==> src/rtl/ula_pkg.sv <==
// Shared constants for the ALU control sequencer: select codes, ula_op
// encodings, funct7 patterns and the sequencer state type.
package ula_pkg;

  // Width of the raw select code produced by the decoder
  localparam int CODE_W = 5;

  // Single-cycle ALU select codes
  localparam logic [4:0] ULA_ADD    = 5'd0;
  localparam logic [4:0] ULA_SUB    = 5'd1;
  localparam logic [4:0] ULA_SLL    = 5'd2;
  localparam logic [4:0] ULA_SLT    = 5'd3;
  localparam logic [4:0] ULA_SLTU   = 5'd4;
  localparam logic [4:0] ULA_XOR    = 5'd5;
  localparam logic [4:0] ULA_SRL    = 5'd6;
  localparam logic [4:0] ULA_SRA    = 5'd7;
  localparam logic [4:0] ULA_OR     = 5'd8;
  localparam logic [4:0] ULA_AND    = 5'd9;

  // Multi-cycle mul/div select codes (MUL + funct3)
  localparam logic [4:0] ULA_MUL    = 5'd16;
  localparam logic [4:0] ULA_MULH   = 5'd17;
  localparam logic [4:0] ULA_MULHSU = 5'd18;
  localparam logic [4:0] ULA_MULHU  = 5'd19;
  localparam logic [4:0] ULA_DIV    = 5'd20;
  localparam logic [4:0] ULA_DIVU   = 5'd21;
  localparam logic [4:0] ULA_REM    = 5'd22;
  localparam logic [4:0] ULA_REMU   = 5'd23;

  // ula_op encodings from the main control unit
  localparam logic [1:0] OP_ADD    = 2'b00;
  localparam logic [1:0] OP_ITYPE  = 2'b01;
  localparam logic [1:0] OP_RTYPE  = 2'b10;
  localparam logic [1:0] OP_BRANCH = 2'b11;

  // funct7 patterns
  localparam logic [6:0] F7_BASE   = 7'b0000000;
  localparam logic [6:0] F7_ALT    = 7'b0100000;
  localparam logic [6:0] F7_MULDIV = 7'b0000001;

  typedef enum logic {
    ST_IDLE  = 1'b0,
    ST_MULTI = 1'b1
  } state_t;

  // funct3 -> base ALU op, with 101 meaning the logical right shift
  function automatic logic [4:0] base_code(input logic [2:0] f3);
    logic [4:0] c;
    c = ULA_ADD;
    case (f3)
      3'b000:  c = ULA_ADD;
      3'b001:  c = ULA_SLL;
      3'b010:  c = ULA_SLT;
      3'b011:  c = ULA_SLTU;
      3'b100:  c = ULA_XOR;
      3'b101:  c = ULA_SRL;
      3'b110:  c = ULA_OR;
      default: c = ULA_AND;
    endcase
    return c;
  endfunction

endpackage

==> src/rtl/ula_decode.sv <==
// Combinational decoder: {funct7,funct3} and ula_op -> select code plus
// flags telling the sequencer whether the op is multi-cycle, a divide,
// or an undecodable encoding.
module ula_decode
  import ula_pkg::*;
#(
  parameter int ENABLE_M = 1
) (
  input  logic [9:0]        i_inst,
  input  logic [1:0]        i_ula_op,
  output logic [CODE_W-1:0] o_code,
  output logic              o_is_multi,
  output logic              o_is_div,
  output logic              o_illegal
);

  logic [6:0] w_f7;
  logic [2:0] w_f3;

  assign w_f7 = i_inst[9:3];
  assign w_f3 = i_inst[2:0];

  // Decode table; code is don't-care whenever illegal is raised
  always_comb begin
    o_code     = ULA_ADD;
    o_is_multi = 1'b0;
    o_is_div   = 1'b0;
    o_illegal  = 1'b0;
    case (i_ula_op)
      OP_ADD: begin
        o_code = ULA_ADD;
      end
      OP_ITYPE: begin
        o_code = base_code(w_f3);
        if (w_f3 == 3'b001) begin
          o_illegal = (w_f7 != F7_BASE);
        end else if (w_f3 == 3'b101) begin
          // Shift immediates carry the arithmetic flag in funct7[5]
          o_code    = i_inst[8] ? ULA_SRA : ULA_SRL;
          o_illegal = !((w_f7 == F7_BASE) || (w_f7 == F7_ALT));
        end
      end
      OP_RTYPE: begin
        if (w_f7 == F7_BASE) begin
          o_code = base_code(w_f3);
        end else if (w_f7 == F7_ALT) begin
          if (w_f3 == 3'b000) begin
            o_code = ULA_SUB;
          end else if (w_f3 == 3'b101) begin
            o_code = ULA_SRA;
          end else begin
            o_illegal = 1'b1;
          end
        end else if (w_f7 == F7_MULDIV) begin
          o_code = ULA_MUL + {2'b00, w_f3};
          if (ENABLE_M != 0) begin
            o_is_multi = 1'b1;
            o_is_div   = w_f3[2];
          end else begin
            o_illegal = 1'b1;
          end
        end else begin
          o_illegal = 1'b1;
        end
      end
      default: begin
        // Branch compares: equality via SUB, signed/unsigned via SLT/SLTU
        case (w_f3[2:1])
          2'b00:   o_code = ULA_SUB;
          2'b10:   o_code = ULA_SLT;
          2'b11:   o_code = ULA_SLTU;
          default: o_illegal = 1'b1;
        endcase
      end
    endcase
  end

endmodule

==> src/rtl/ula_control_seq.sv <==
// Registered ALU control with a busy/done sequencer for multi-cycle
// mul/div ops. Single-cycle ops produce a sel_valid pulse one cycle after
// acceptance; mul/div ops hold busy for exactly MUL_CYCLES/DIV_CYCLES
// cycles and pulse done on the last one.
module ula_control_seq
  import ula_pkg::*;
#(
  parameter int SEL_W      = 5,
  parameter int MUL_CYCLES = 4,
  parameter int DIV_CYCLES = 32,
  parameter int ENABLE_M   = 1
) (
  input  logic             clk,
  input  logic             rst,
  input  logic             valid_in,
  output logic             ready_out,
  input  logic [9:0]       inst,
  input  logic [1:0]       ula_op,
  input  logic             flush,
  output logic [SEL_W-1:0] ula_select,
  output logic             sel_valid,
  output logic             busy,
  output logic             done,
  output logic             illegal
);

  localparam int CNT_MAX = (MUL_CYCLES > DIV_CYCLES) ? MUL_CYCLES : DIV_CYCLES;
  localparam int CNT_W   = ($clog2(CNT_MAX) < 1) ? 1 : $clog2(CNT_MAX);

  state_t           r_state, w_state_next;
  logic [CNT_W-1:0] r_cnt, w_cnt_next, w_cnt_load;
  logic [SEL_W-1:0] r_sel, w_sel_next, w_code_ext;
  logic             r_sel_valid, w_sel_valid_next;
  logic             r_busy, w_busy_next;
  logic             r_done, w_done_next;
  logic             r_illegal, w_illegal_next;

  logic [CODE_W-1:0] w_code;
  logic              w_is_multi;
  logic              w_is_div;
  logic              w_dec_illegal;
  logic              w_accept;

  ula_decode #(
    .ENABLE_M (ENABLE_M)
  ) u_decode (
    .i_inst     (inst),
    .i_ula_op   (ula_op),
    .o_code     (w_code),
    .o_is_multi (w_is_multi),
    .o_is_div   (w_is_div),
    .o_illegal  (w_dec_illegal)
  );

  assign w_code_ext = SEL_W'(w_code);
  assign w_cnt_load = w_is_div ? CNT_W'(DIV_CYCLES - 1) : CNT_W'(MUL_CYCLES - 1);
  assign w_accept   = valid_in & ~r_busy & ~flush;

  // Next-state and next-output logic; pulses default low every cycle
  always_comb begin
    w_state_next     = r_state;
    w_cnt_next       = r_cnt;
    w_sel_next       = r_sel;
    w_sel_valid_next = 1'b0;
    w_busy_next      = r_busy;
    w_done_next      = 1'b0;
    w_illegal_next   = 1'b0;
    case (r_state)
      ST_IDLE: begin
        w_busy_next = 1'b0;
        if (w_accept) begin
          if (w_dec_illegal) begin
            w_illegal_next = 1'b1;
          end else if (w_is_multi) begin
            w_sel_next   = w_code_ext;
            w_busy_next  = 1'b1;
            w_cnt_next   = w_cnt_load;
            // A one-cycle multi op is done in its first busy cycle
            w_done_next  = (w_cnt_load == '0);
            w_state_next = ST_MULTI;
          end else begin
            w_sel_next       = w_code_ext;
            w_sel_valid_next = 1'b1;
          end
        end
      end
      ST_MULTI: begin
        w_busy_next = 1'b1;
        if (flush) begin
          w_state_next = ST_IDLE;
          w_busy_next  = 1'b0;
          w_cnt_next   = '0;
        end else if (r_cnt == '0) begin
          w_state_next = ST_IDLE;
          w_busy_next  = 1'b0;
        end else begin
          w_cnt_next  = r_cnt - CNT_W'(1);
          // done is registered, so raise it when the counter is about to hit 0
          w_done_next = (r_cnt == CNT_W'(1));
        end
      end
      default: begin
        w_state_next = ST_IDLE;
        w_busy_next  = 1'b0;
        w_cnt_next   = '0;
      end
    endcase
  end

  // State, counter and output registers
  always_ff @(posedge clk) begin
    if (rst) begin
      r_state     <= ST_IDLE;
      r_cnt       <= '0;
      r_sel       <= '0;
      r_sel_valid <= 1'b0;
      r_busy      <= 1'b0;
      r_done      <= 1'b0;
      r_illegal   <= 1'b0;
    end else begin
      r_state     <= w_state_next;
      r_cnt       <= w_cnt_next;
      r_sel       <= w_sel_next;
      r_sel_valid <= w_sel_valid_next;
      r_busy      <= w_busy_next;
      r_done      <= w_done_next;
      r_illegal   <= w_illegal_next;
    end
  end

  assign ready_out  = ~r_busy;
  assign ula_select = r_sel;
  assign sel_valid  = r_sel_valid;
  assign busy       = r_busy;
  assign done       = r_done;
  assign illegal    = r_illegal;

endmodule

==> config.mk <==
export PLATFORM = asap7
export DESIGN_NAME = ula_control_seq
export DESIGN_NICKNAME = d
export VERILOG_FILES = /design/src/rtl/ula_pkg.sv /design/src/rtl/ula_decode.sv /design/src/rtl/ula_control_seq.sv
export SDC_FILE = /design/constraint.sdc
export NUM_CORES = 1
export LEC_CHECK = 0
export ABC_AREA = 1
export ABC_CLOCK_PERIOD_IN_PS = 240
export BUFFER_PORTS_ARGS = -buffer_cell BUFx2_ASAP7_75t_R
export CORE_MARGIN = 0.5
export CORE_UTILIZATION = 30
export CORNER = BC
export CTS_CLUSTER_DIAMETER = 30
export CTS_CLUSTER_SIZE = 24
export DETAILED_ROUTE_END_ITERATION = 10
export PLACE_DENSITY = 0.54
export SETUP_SLACK_MARGIN = 2.0
export SYNTH_ARGS = -nofsm -noshare
export SYNTH_HDL_FRONTEND = slang
export SYNTH_SLANG_ARGS = --single-unit
==> constraint.sdc <==
# times in ps, capacitances in fF
create_clock -name clk -period 240 [get_ports clk]
set_clock_uncertainty 15 [all_clocks]
set_input_delay 36 -clock clk [delete_from_list [all_inputs] [get_ports clk]]
set_output_delay 36 -clock clk [all_outputs]
set_load 5 [all_outputs]
==> qor.txt, run 1 <==
DRT Pass-1 Iters: 2
Synth unique cells: 26
Core area: 58.4 um2
Min Hold Slack: 3.50 ps
Post-CTS Repair Setup Buffers: 0
Number of I/O pins: 26
GPL Wtd Cong: 0.532
Area share of the largest cell type after synthesis: 22.3%
DR WL/cell: 1.15 um
Fin. max-slew vios: 0
Final ANT Viol Nets: 0
Largest net degree at the start of global routing: 9
Max-Cap Viols: 0
Drt via density: 5.19
Minimum clock period: 184 ps
Die Y: 8.81 um
Starting Density: 31.3%
Post-CTS Hold Buffers: 0
Via count: 1,271
Asr flop ratio synth: 0%
Setup TNS: 0 ps
Synth Cell Area: 18.3 um2
Count leader, synth: INVx1
Syn Inst Count: 163
Worst slew margin: 84.1%
Power per cell area: 9030 mW/mm2
Max frequency: 5.42 GHz
Global Route Usage Sum: 5.16%
Antenna Cells: 0
Slowest cell on crit path: DFFHQNx1
Remaining global-route overflow: 0
I/O Buffers: 25
Non-Filler Instances: 245
Post-DP HPWL: 248 um
First-pass GRT wire length: 507 um
Placed instance count: 241
CTS tree: done
Routed wl M3: 116 um
Iter 0 DRT Violations: 14
Seq/Total Area, Yosys: 22.3%
LEAKAGE: 13.1 nW
Worst-Skew Late Latency: 31 ps
Critical path class: flop to flop
Worst Setup End Kind: flop
Crit path arrival time: 196 ps
Final core utilization: 37.2%
Cell taking the most area after synthesis: DFFHQNx1
Num rows: 28
CP required: 252 ps
Layout cell share with drive strength beyond 1: 33.3%
VDD IR max: 0.00194 V
Outcome: finished, final reports clean
Slew @ Worst Pin: 50.9 ps
Number of global-route vias before repair: 1,228
Max incr delay on CP: 49 ps
Clk root buf: BUFx2
Crit-path max FO: 8
Post-CTS resize count: 0
Largest cells by area after synthesis: DFFHQNx1 (22%), NAND2x1 (11%), AOI21x1 (8.9%), OAI21x1 (8.9%), NOR2x1 (6.7%)
Chip Width: 8.81 um
Post-Syn Area per Cell: 0.112 um2
Die area: 77.5 um2
DRC viols: 0
Htree depth: 1
CP Launch Type: flop
Final Cycle Share: 76.9%
M2 WL: 135 um
Clock tree sinks: 14
RSZ-0062 raised after global routing: false
Hold Crit Class: primary input to flop
WL final: 282 um
Final setup vio count: 0
CTS buffer count: 3
Syn Nets: 179
Clock transition at path regs: 20 ps
Final hold violations: 0
Cell breakdown of the critical path: AND3x1, AND3x1, AO21x1, NAND2x2, AND3x1, NOR2x1
Layout Nets: 206
Yosys reg bits: 14
Syn. warnings: 1
Commonest cells post-synth: INVx1 (25), NAND2x1 (22)
Area grow syn2layout: 18.8%
Max clock buf depth: 2
Most frequent CP cell: AND3x1
M4 WL: 18 um
Top FF cell, synth: DFFHQNx1
## cells by family (layout without fill, tap and decap cells)
logic type | count (synthesis) | after routing | synth area share, %
simple gates | 70 | 70 | 40.6
buf+inv | 36 | 62 | 10.7
compound gates | 42 | 42 | 25.4
flops | 14 | 14 | 22.3
xor+xnor | 1 | 1 | 0.957
## power by group
part	switching (mW)	total (mW)	internal (mW)	leakage, nW
registers	0.000284	0.0891	0.0888	2.31
clock network	0.0298	0.0567	0.0269	0.217
logic	0.0326	0.0504	0.0178	10.6
total	0.0627	0.196	0.133	13.1
## layout make-up
class                   instances  area, um2
repair buffers                 26       1.91
well taps                      56       1.63
inverters                      32       1.52
flip-flops and latches         14       4.08
multi-input cells             113       12.2
clock buffers                   4      0.335
fillers                       311       36.7
## cell usage in the layout, fill, tap and decap left out
| cell | instances |
|---|---|
| AND3x2 | 2 |
| AO21x2 | 1 |
| OR3x1 | 1 |
| BUFx4f | 1 |
| DFFHQNx1 | 14 |
| NOR2x2 | 6 |
| OA21x2 | 6 |
| NOR3x1 | 3 |
| OAI21x1 | 14 |
| NOR2x1 | 14 |
| NAND3x1 | 3 |
| AOI21x1 | 14 |
| OA211x2 | 2 |
| OR3x2 | 1 |
| INVx2 | 6 |
| BUFx2 | 28 |
| NAND2x2 | 4 |
| OR5x1 | 1 |
| NAND2x1 | 22 |
| AND3x1 | 9 |
| INVx1 | 25 |
| XOR2x1 | 1 |
| NOR3x2 | 1 |
| AND2x2 | 3 |
| INVx3 | 1 |
| AO21x1 | 5 |
| BUFx3 | 1 |
## worst paths after layout
kind	to	startpoint	slack (ps)	cells past startpoint
setup / recovery	r_cnt[3]	r_cnt[0]	56	6
setup reg to reg	r_cnt[3]	r_cnt[0]	56	6
hold reg to reg	ula_select[1]	ula_select[1]	28	3
hold / removal	busy	rst	4	2
## worst max-delay path: cells and delay by family, from the launching register on
family | cells | cell delay [ps]
compound gates | 1 | 19
simple gates | 5 | 94
flops | 1 | 49
## flip-flops by register name (all words and copies together) (netlist names)
register    flops
busy            1
done            1
illegal         1
r_cnt           5
sel_valid       1
ula_select      5
## metal layers
| metal | vias up | track usage (%) | share of wire, % |
|---|---|---|---|
| M4 | 12 | 1.34 | 6.4 |
| M2 | 645 | 13.5 | 48 |
| M6 | 0 | 0 | 0 |
| M1 | 569 | - | - |
| M7 | - | 0 | 0 |
| M3 | 45 | 8.08 | 41 |
| M5 | 0 | 2.58 | 3.9 |
## metrics by stage
step	power (mW)	cell area [um2]	setup WS (ps)
after global placement	0.143	21.4	39.7
after floorplan	0.133	18.3	40.4
after CTS	0.198	21.7	55.9
after global routing	0.202	21.7	50.7
after detailed placement	0.143	21.4	40.3
final	0.196	21.7	55.5
No activity file was read; power rests on OpenSTA's default activity.
==> inputs of run 2 (changes only) <==
ABC_AREA = 0   (was 1)
ABC_CLOCK_PERIOD_IN_PS = 180   (was 240)
PLACE_DENSITY = 0.55   (was 0.54)
clock period = 180 ps   (was 240 ps; I/O delays follow)
==> run 2 against run 1 <==
Compared with the run above:
- the run now ends with setup timing unresolved
- combinational power increased by 69%
- synthesized cell count decreased by 21%
- register-to-register slack got worse by 41 ps
- synthesized area decreased by 17%
- clock power increased by 33%
- total power increased by 44%
- die area decreased by 15%
- largest cell class unchanged
- largest power group unchanged
==> qor.txt, run 2 <==
Die area: 65.9 um2 (-15%)
Minimum clock period: 184 ps
Max-Cap Viols: 0 (unchanged)
Core area: 49.7 um2 (-15%)
Hold Path Depth: 3 (+1)
Final hold violations: 0 (unchanged)
RSZ-0062 raised after global routing: true
Fin. max-slew vios: 0 (unchanged)
Crit-path max FO: 5 (-3)
Failing checks: setup timing
Drt via density: 5.50 (+6.1%)
Iter 0 DRT Violations: 6 (-8)
Setup WS pre-CTS: -52.5 ps (-92.8 ps)
Crit path arrival time: 199 ps (+3 ps)
CP required: 195 ps (-56 ps)
Top FF cell, synth: DFFHQNx1
Design area: 22.2 um2 (+2.2%)
First-pass GRT wire length: 532 um (+4.9%)
Clk root buf: BUFx2
GPL Wtd Cong: 0.497 (-6.5%)
Largest cells by area after synthesis: DFFHQNx1 (27%), NAND2x1 (6.9%), INVx1 (6.0%), AOI221x1 (5.4%), AND3x1 (4.6%)
Via count: 1,332 (+4.8%)
CP bufs+invs: 2 (+2)
Max frequency: 5.44 GHz
Critical path class: primary input to flop
Slew @ Worst Pin: 50.4 ps (-0.475 ps)
Max clock buf depth: 2 (unchanged)
Most frequent CP cell: BUFx6f
Largest net degree at the start of global routing: 11 (+2)
WL final: 302 um (+7.1%)
Hold Path Sink: ula_select[3]
Number of global-route vias before repair: 1,390 (+13%)
DRC viols: 0 (unchanged)
Post-DP HPWL: 262 um (+5.7%)
DRT Pass-1 Iters: 2 (unchanged)
Min Hold Slack: 6.80 ps (+3.30 ps)
Htree depth: 1 (unchanged)
Worst-Skew Late Latency: 31 ps (about the same)
Worst Setup End Kind: flop
LEAKAGE: 14.8 nW (+13%)
Most frequent cells in the layout: BUFx3 (38), BUFx2 (25), INVx1 (21), DFFHQNx1 (13), NAND2x1 (11)
Cell breakdown of the critical path: BUFx6f, OR4x1, OR4x2, AO32x1, AO21x2, BUFx6f, AO21x1, OA211x2
Synth Cell Area: 15.2 um2 (-17%)
Max incr delay on CP: 33 ps (-16 ps)
Post-Syn Area per Cell: 0.119 um2 (+5.8%)
Number of I/O pins: 26 (unchanged)
Asr flop ratio synth: 0% (unchanged)
Slowest cell on crit path: OR4x1
CP Launch Type: primary input
Num rows: 26 (-7.1%)
CTS tree: done
Clock tree sinks: 14 (unchanged)
I/O Buffers: 25 (unchanged)
Commonest cells post-synth: INVx1 (21), DFFHQNx1 (14), NAND2x1 (12), AND3x1 (8), AO21x1 (8)
Cell area after placement: 21.2 um2 (-0.82%)
Die Y: 8.12 um (-7.8%)
Antenna Cells: 0 (unchanged)
Clock transition at path regs: 19 ps (about the same)
Synth unique cells: 36 (+38%)
Starting Density: 30.6% (-0.73 points)
Area share of the largest cell type after synthesis: 26.9% (+4.5 points)
Chip Width: 8.12 um (-7.8%)
Outcome: finished, violations left
Reg2Reg Setup Slack: 14 ps (-41 ps)
Syn. warnings: 1 (unchanged)
Syn Inst Count: 128 (-21%)
Final Cycle Share: 102%
VDD IR max: 0.00218 V (+12%)
DR WL/cell: 1.25 um (+8.4%)
Global Route Usage Sum: 6.09% (+0.93 points)
Remaining global-route overflow: 0 (unchanged)
CTS buffer count: 3 (unchanged)
Crit Reg-Reg Startpoint: r_cnt[3]
Layout Nets: 207 (+0.49%)
Power per cell area: 12,700 mW/mm2 (+41%)
CP delay by family, top: compound AO/OA/AOI/OAI gates
Setup ws final: -3.77 ps (-59.3 ps)
Fillers: 280 (-10%)
Yosys reg bits: 14 (unchanged)
CP Depth: 8 (+2)
Final setup vio count: 4 (+4)
Layout cell share with drive strength beyond 1: 52.1% (+19 points)
Count leader, synth: INVx1
Seq/Total Area, Yosys: 26.9% (+4.5 points)
Final ANT Viol Nets: 0 (unchanged)
FF-to-FF path depth: 5 (-1)
R2r endpoint: r_cnt[2]
Most common cell after layout, fill and taps aside: BUFx3
Worst slew margin: 84.2% (+0.15 points)
Syn Nets: 144 (-20%)
Area grow syn2layout: 46.2%
Cell taking the most area after synthesis: DFFHQNx1
Hold path start: rst
Hold Crit Class: primary input to flop
run 2: cell types whose count changed after synthesis, sizes merged, moves of 4 or more:
| cell | delta |
|---|---|
| OR2 | +5 |
| NAND2 | -14 |
| OAI21 | -13 |
| AOI21 | -11 |
| OR4 | +5 |
| INV | -10 |
| AND4 | +4 |
| AOI221 | +4 |
| NOR2 | -17 |
run 2: layout make-up:
cell class                 count  area, um2  area share (%)
timing repair buffer          65       5.63            25.3
tap                           52       1.52            6.83
clock buffer                   4      0.335            1.51
multi-input combinational     85       9.65            43.5
sequential                    14       4.10            18.5
inverter                      22      0.977            4.40
run 2: what timing repair did:
action	4_1_cts	5_1_grt
cloned	0	0
hold buffers	1	0
pin swaps	7	3
endpoints found under the setup margin	6	6
gates resized for setup	8	2
setup buffers	2	1
hold endpoints to repair	6	0
run 2: routing by layer:
layer | track usage [%] | share of wire [%] | wire length (um) | vias up
M1 | - | - | - | 576
M2 | 12.2 | 37 | 112 | 684
M3 | 13.8 | 55 | 165 | 59
M4 | 0.877 | 4.6 | 14 | 13
M5 | 2.23 | 3.0 | 9 | 0
M6 | 0 | 0 | 0 | 0
M7 | 0 | 0 | 0 | -
run 2: per-stage QoR:
step           utilization [%]  setup TNS, ps  instances  power [mW]
2_1_floorplan                -           -191        128       0.175
6_report                  44.7          -8.26        242       0.283
3_3_place_gp              42.7           -341        234       0.206
3_5_place_dp              42.7           -361        234       0.207
5_1_grt                   44.7          -22.0        242       0.290
4_1_cts                   44.5          -7.24        241       0.283
run 2: cell families after synthesis:
group           after synthesis  synth area share (%)
compound gates               32                  26.0
xor+xnor                      4                  4.22
buf+inv                      29                  11.1
flops                        14                  26.9
simple gates                 49                  31.8
run 2: worst max-delay path by stage:
stage                       start             to  slack [ps]
after floorplan           inst[5]      sel_valid         -38
after global placement    inst[5]      sel_valid         -51
after detailed placement  inst[5]      sel_valid         -52
after CTS                 inst[3]  ula_select[0]          -4
after global routing      inst[4]  ula_select[0]          -7
final                     inst[4]  ula_select[0]          -4
run 2: worst register-to-register path, stage by stage, from the launching register on:
cell      delay [ps]
DFFHQNx1          42
AND4x1            27
AND3x1            19
OA21x2            21
NOR2x1            18
AOI221x1          13
run 2: power breakdown:
group | internal, mW | switching, mW
clock network | 0.0359 | 0.0396
registers | 0.121 | 0.00188
logic | 0.0464 | 0.0386
==> inputs of run 3 (changes only) <==
SYNTH_HIERARCHICAL = 1   (was not set)
SYNTH_MINIMUM_KEEP_SIZE = 0   (was not set)
==> run 3 against run 2 <==
Compared with the run above:
- total power fell by 6.6%
- cell count increased by 1.2%
- synthesized cell count is 10% higher
- sequential power about the same
- combinational power is 4.6% lower
- clock power is 21% lower
- the flow still finishes with violations (setup timing)
- sequential share of layout area grew 0.13 points
- global-route usage is 0.50 points higher
- synthesized area rose by 5.9%
- highest routed layer unchanged
- maximum frequency decreased by 15%
- die area grew 5.1%
- worst setup slack worse by 33 ps
- largest power group unchanged
==> qor.txt, run 3 <==
CP required: 195 ps (about the same)
Post-Syn Area per Cell: 0.114 um2 (-3.9%)
Asr flop ratio synth: 0% (unchanged)
Number of global-route vias before repair: 1,404 (+1.0%)
Placed instance count: 238 (+1.7%)
Most common cell after layout, fill and taps aside: INVx1
Total power: 264 uW (-6.6%)
Layout Nets: 211 (+1.9%)
Final hold violations: 0 (unchanged)
DRC viols: 0 (unchanged)
Cell taking the most area after synthesis: DFFHQNx1
Top FF cell, synth: DFFHQNx1
Flip-flop and latch area: 4.08 um2 (-0.36%)
Cell area after placement: 21.1 um2 (-0.55%)
Multi-input logic area: 9.93 um2 (+2.9%)
Syn Inst Count: 141 (+10%)
CP bufs+invs: 1 (-1)
Htree depth: 1 (unchanged)
DR WL/cell: 1.37 um (+9.9%)
RSZ-0062 raised after global routing: true
Crit path arrival time: 233 ps (+34 ps)
Setup WS pre-CTS: -80.2 ps (-27.7 ps)
M4 WL: 22 um (+57%)
Critical path class: primary input to flop
CP Launch Type: primary input
Drt via density: 5.77 (+4.9%)
First-pass GRT wire length: 578 um (+8.6%)
LEAKAGE: 14.7 nW (-0.35%)
Die Y: 8.32 um (+2.5%)
Core area: 50.8 um2 (+2.3%)
VDD IR max: 0.00195 V (-11%)
Non-Filler Instances: 245 (+1.2%)
Syn Nets: 157 (+9.0%)
Clk root buf: BUFx2
Die area: 69.2 um2 (+5.1%)
Most frequent cells in the layout: INVx1 (29), BUFx3 (28), BUFx2 (27), DFFHQNx1 (14), NAND2x1 (10)
Max incr delay on CP: 39 ps (+6 ps)
Area share of the largest cell type after synthesis: 25.4% (-1.5 points)
Worst Setup End Kind: flop
Max-Cap Viols: 0 (unchanged)
Synth unique cells: 37 (+2.8%)
Layout cell share with drive strength beyond 1: 48.2% (-3.9 points)
Most frequent CP cell: OR4x2
Count leader, synth: INVx1
CTS buffer count: 3 (unchanged)
Clock transition at path regs: 17 ps (about the same)
Chip Width: 8.32 um (+2.5%)
CTS tree: done
Global Route Usage Sum: 6.59% (+0.50 points)
Fin. max-slew vios: 0 (unchanged)
Worst-Skew Late Latency: 31 ps (about the same)
Slowest cell on crit path: OR4x2
Setup ws final: -37.2 ps (-33.4 ps)
Number of I/O pins: 26 (unchanged)
Design area: 22.0 um2 (-1.1%)
Power per cell area: 12,000 mW/mm2 (-5.6%)
M2 WL: 133 um (+19%)
Minimum clock period: 217 ps (+33.4 ps)
Cell breakdown of the critical path: BUFx6f, OR4x2, OR5x1, AND3x1, OA211x2, OR4x2, AO221x1, AO32x2
Worst slew margin: 82.8% (-1.5 points)
Hold Crit Class: primary input to flop
Final core utilization: 43.3% (-1.5 points)
DRT Pass-1 Iters: 4 (+2)
Iter 0 DRT Violations: 13 (+7)
Final ANT Viol Nets: 0 (unchanged)
Area grow syn2layout: 36.6%
Largest cells by area after synthesis: DFFHQNx1 (25%), INVx1 (7.9%), OA211x2 (5.8%), NAND2x1 (5.4%), AND3x1 (4.4%)
Via count: 1,414 (+6.2%)
Commonest cells post-synth: INVx1 (29), DFFHQNx1 (14), NAND2x1 (10), AND3x1 (8), OA211x2 (8)
Max clock buf depth: 2 (unchanged)
Routed wl M3: 171 um (+3.6%)
GPL Wtd Cong: 0.525 (+5.6%)
Remaining global-route overflow: 0 (unchanged)
Starting Density: 31.7% (+1.1 points)
Num rows: 26 (unchanged)
Antenna Cells: 0 (unchanged)
Yosys reg bits: 14 (unchanged)
Syn. warnings: 33 (+32)
Outcome: finished, violations left
Synth Cell Area: 16.1 um2 (+5.9%)
Min Hold Slack: 3.22 ps (-3.58 ps)
I/O Buffers: 25 (unchanged)
Failing checks: setup timing
Slew @ Worst Pin: 55.1 ps (+4.64 ps)
Largest net degree at the start of global routing: 14 (+3)
Final setup vio count: 12 (+8)
Seq/Total Area, Yosys: 25.4% (-1.5 points)
Setup TNS: -383 ps (-374 ps)
WL final: 336 um (+11%)
Max frequency: 4.60 GHz (-15%)
Final Cycle Share: 121% (+19 points)
CP delay by family, top: simple AND/OR/NAND/NOR gates
Fillers: 275 (-1.8%)
Crit-path max FO: 5 (unchanged)
Post-DP HPWL: 277 um (+5.7%)
Clock tree sinks: 14 (unchanged)
-- run 3: cell count changes in the layout (fill, tap and decap cells not counted), sizes merged, moves of 4 or more --
cell,previous run,this run
INV,22,30
OA211,4,8
AOI221,4,0
BUF,69,59
-- run 3: what timing repair did --
action / CTS / global route
hold buffers: 2 / 0
endpoints found under the hold margin: 2 / 0
setup endpoints to repair: 12 / 12
gates cloned: 1 / 0
resized for setup: 11 / 0
pin swaps: 12 / 2
setup buffers: 1 / 0
-- run 3: worst register-to-register path, stage by stage, from the launching register on --
cell and delay (ps):
DFFHQNx1 48, AND4x2 34, AND3x4 24, AO221x1 16
AO32x2 21
-- run 3: cells by family after synthesis --
| family | count (synthesis) | share of synthesized area [%] |
|---|---|---|
| and+or+nand+nor | 55 | 34.3 |
| DFF | 14 | 25.4 |
| xor gates and xnor gates | 2 | 1.99 |
| AOI/OAI and AO/OA | 33 | 25.5 |
| buffers and inverters | 37 | 12.9 |
-- run 3: cell type report --
| type | instances | area share (%) |
|---|---|---|
| well taps | 52 | 6.90 |
| inverters | 30 | 6.04 |
| repair buffers | 56 | 22.3 |
| multi-input cells | 90 | 45.2 |
| clock buffers | 3 | 0.995 |
| flip-flops and latches | 14 | 18.6 |
-- run 3: power breakdown --
group	leakage, nW	switching (mW)	internal, mW
Clock	0.130	0.0369	0.0227
Sequential	2.30	0.00218	0.122
Combinational	12.3	0.0383	0.0428
Total	14.7	0.0774	0.187
-- run 3: final timing paths --
check / to / from / depth (start not counted) / slack (ps)
max: r_cnt[2] / inst[4] / 8 / -37
min: busy / rst / 3 / 3
max reg2reg: r_cnt[2] / r_cnt[2] / 4 / 17
min reg2reg: done / r_cnt[3] / 2 / 40
-- run 3: layer usage --
layer | up-vias | share of wire, % | track usage [%]
M2 | 728 | 40 | 14.2
M1 | 605 | - | -
M6 | 0 | 0 | 0
M7 | - | 0 | 0
M5 | 0 | 3.0 | 2.69
M4 | 11 | 6.5 | 1.04
M3 | 70 | 51 | 13.8
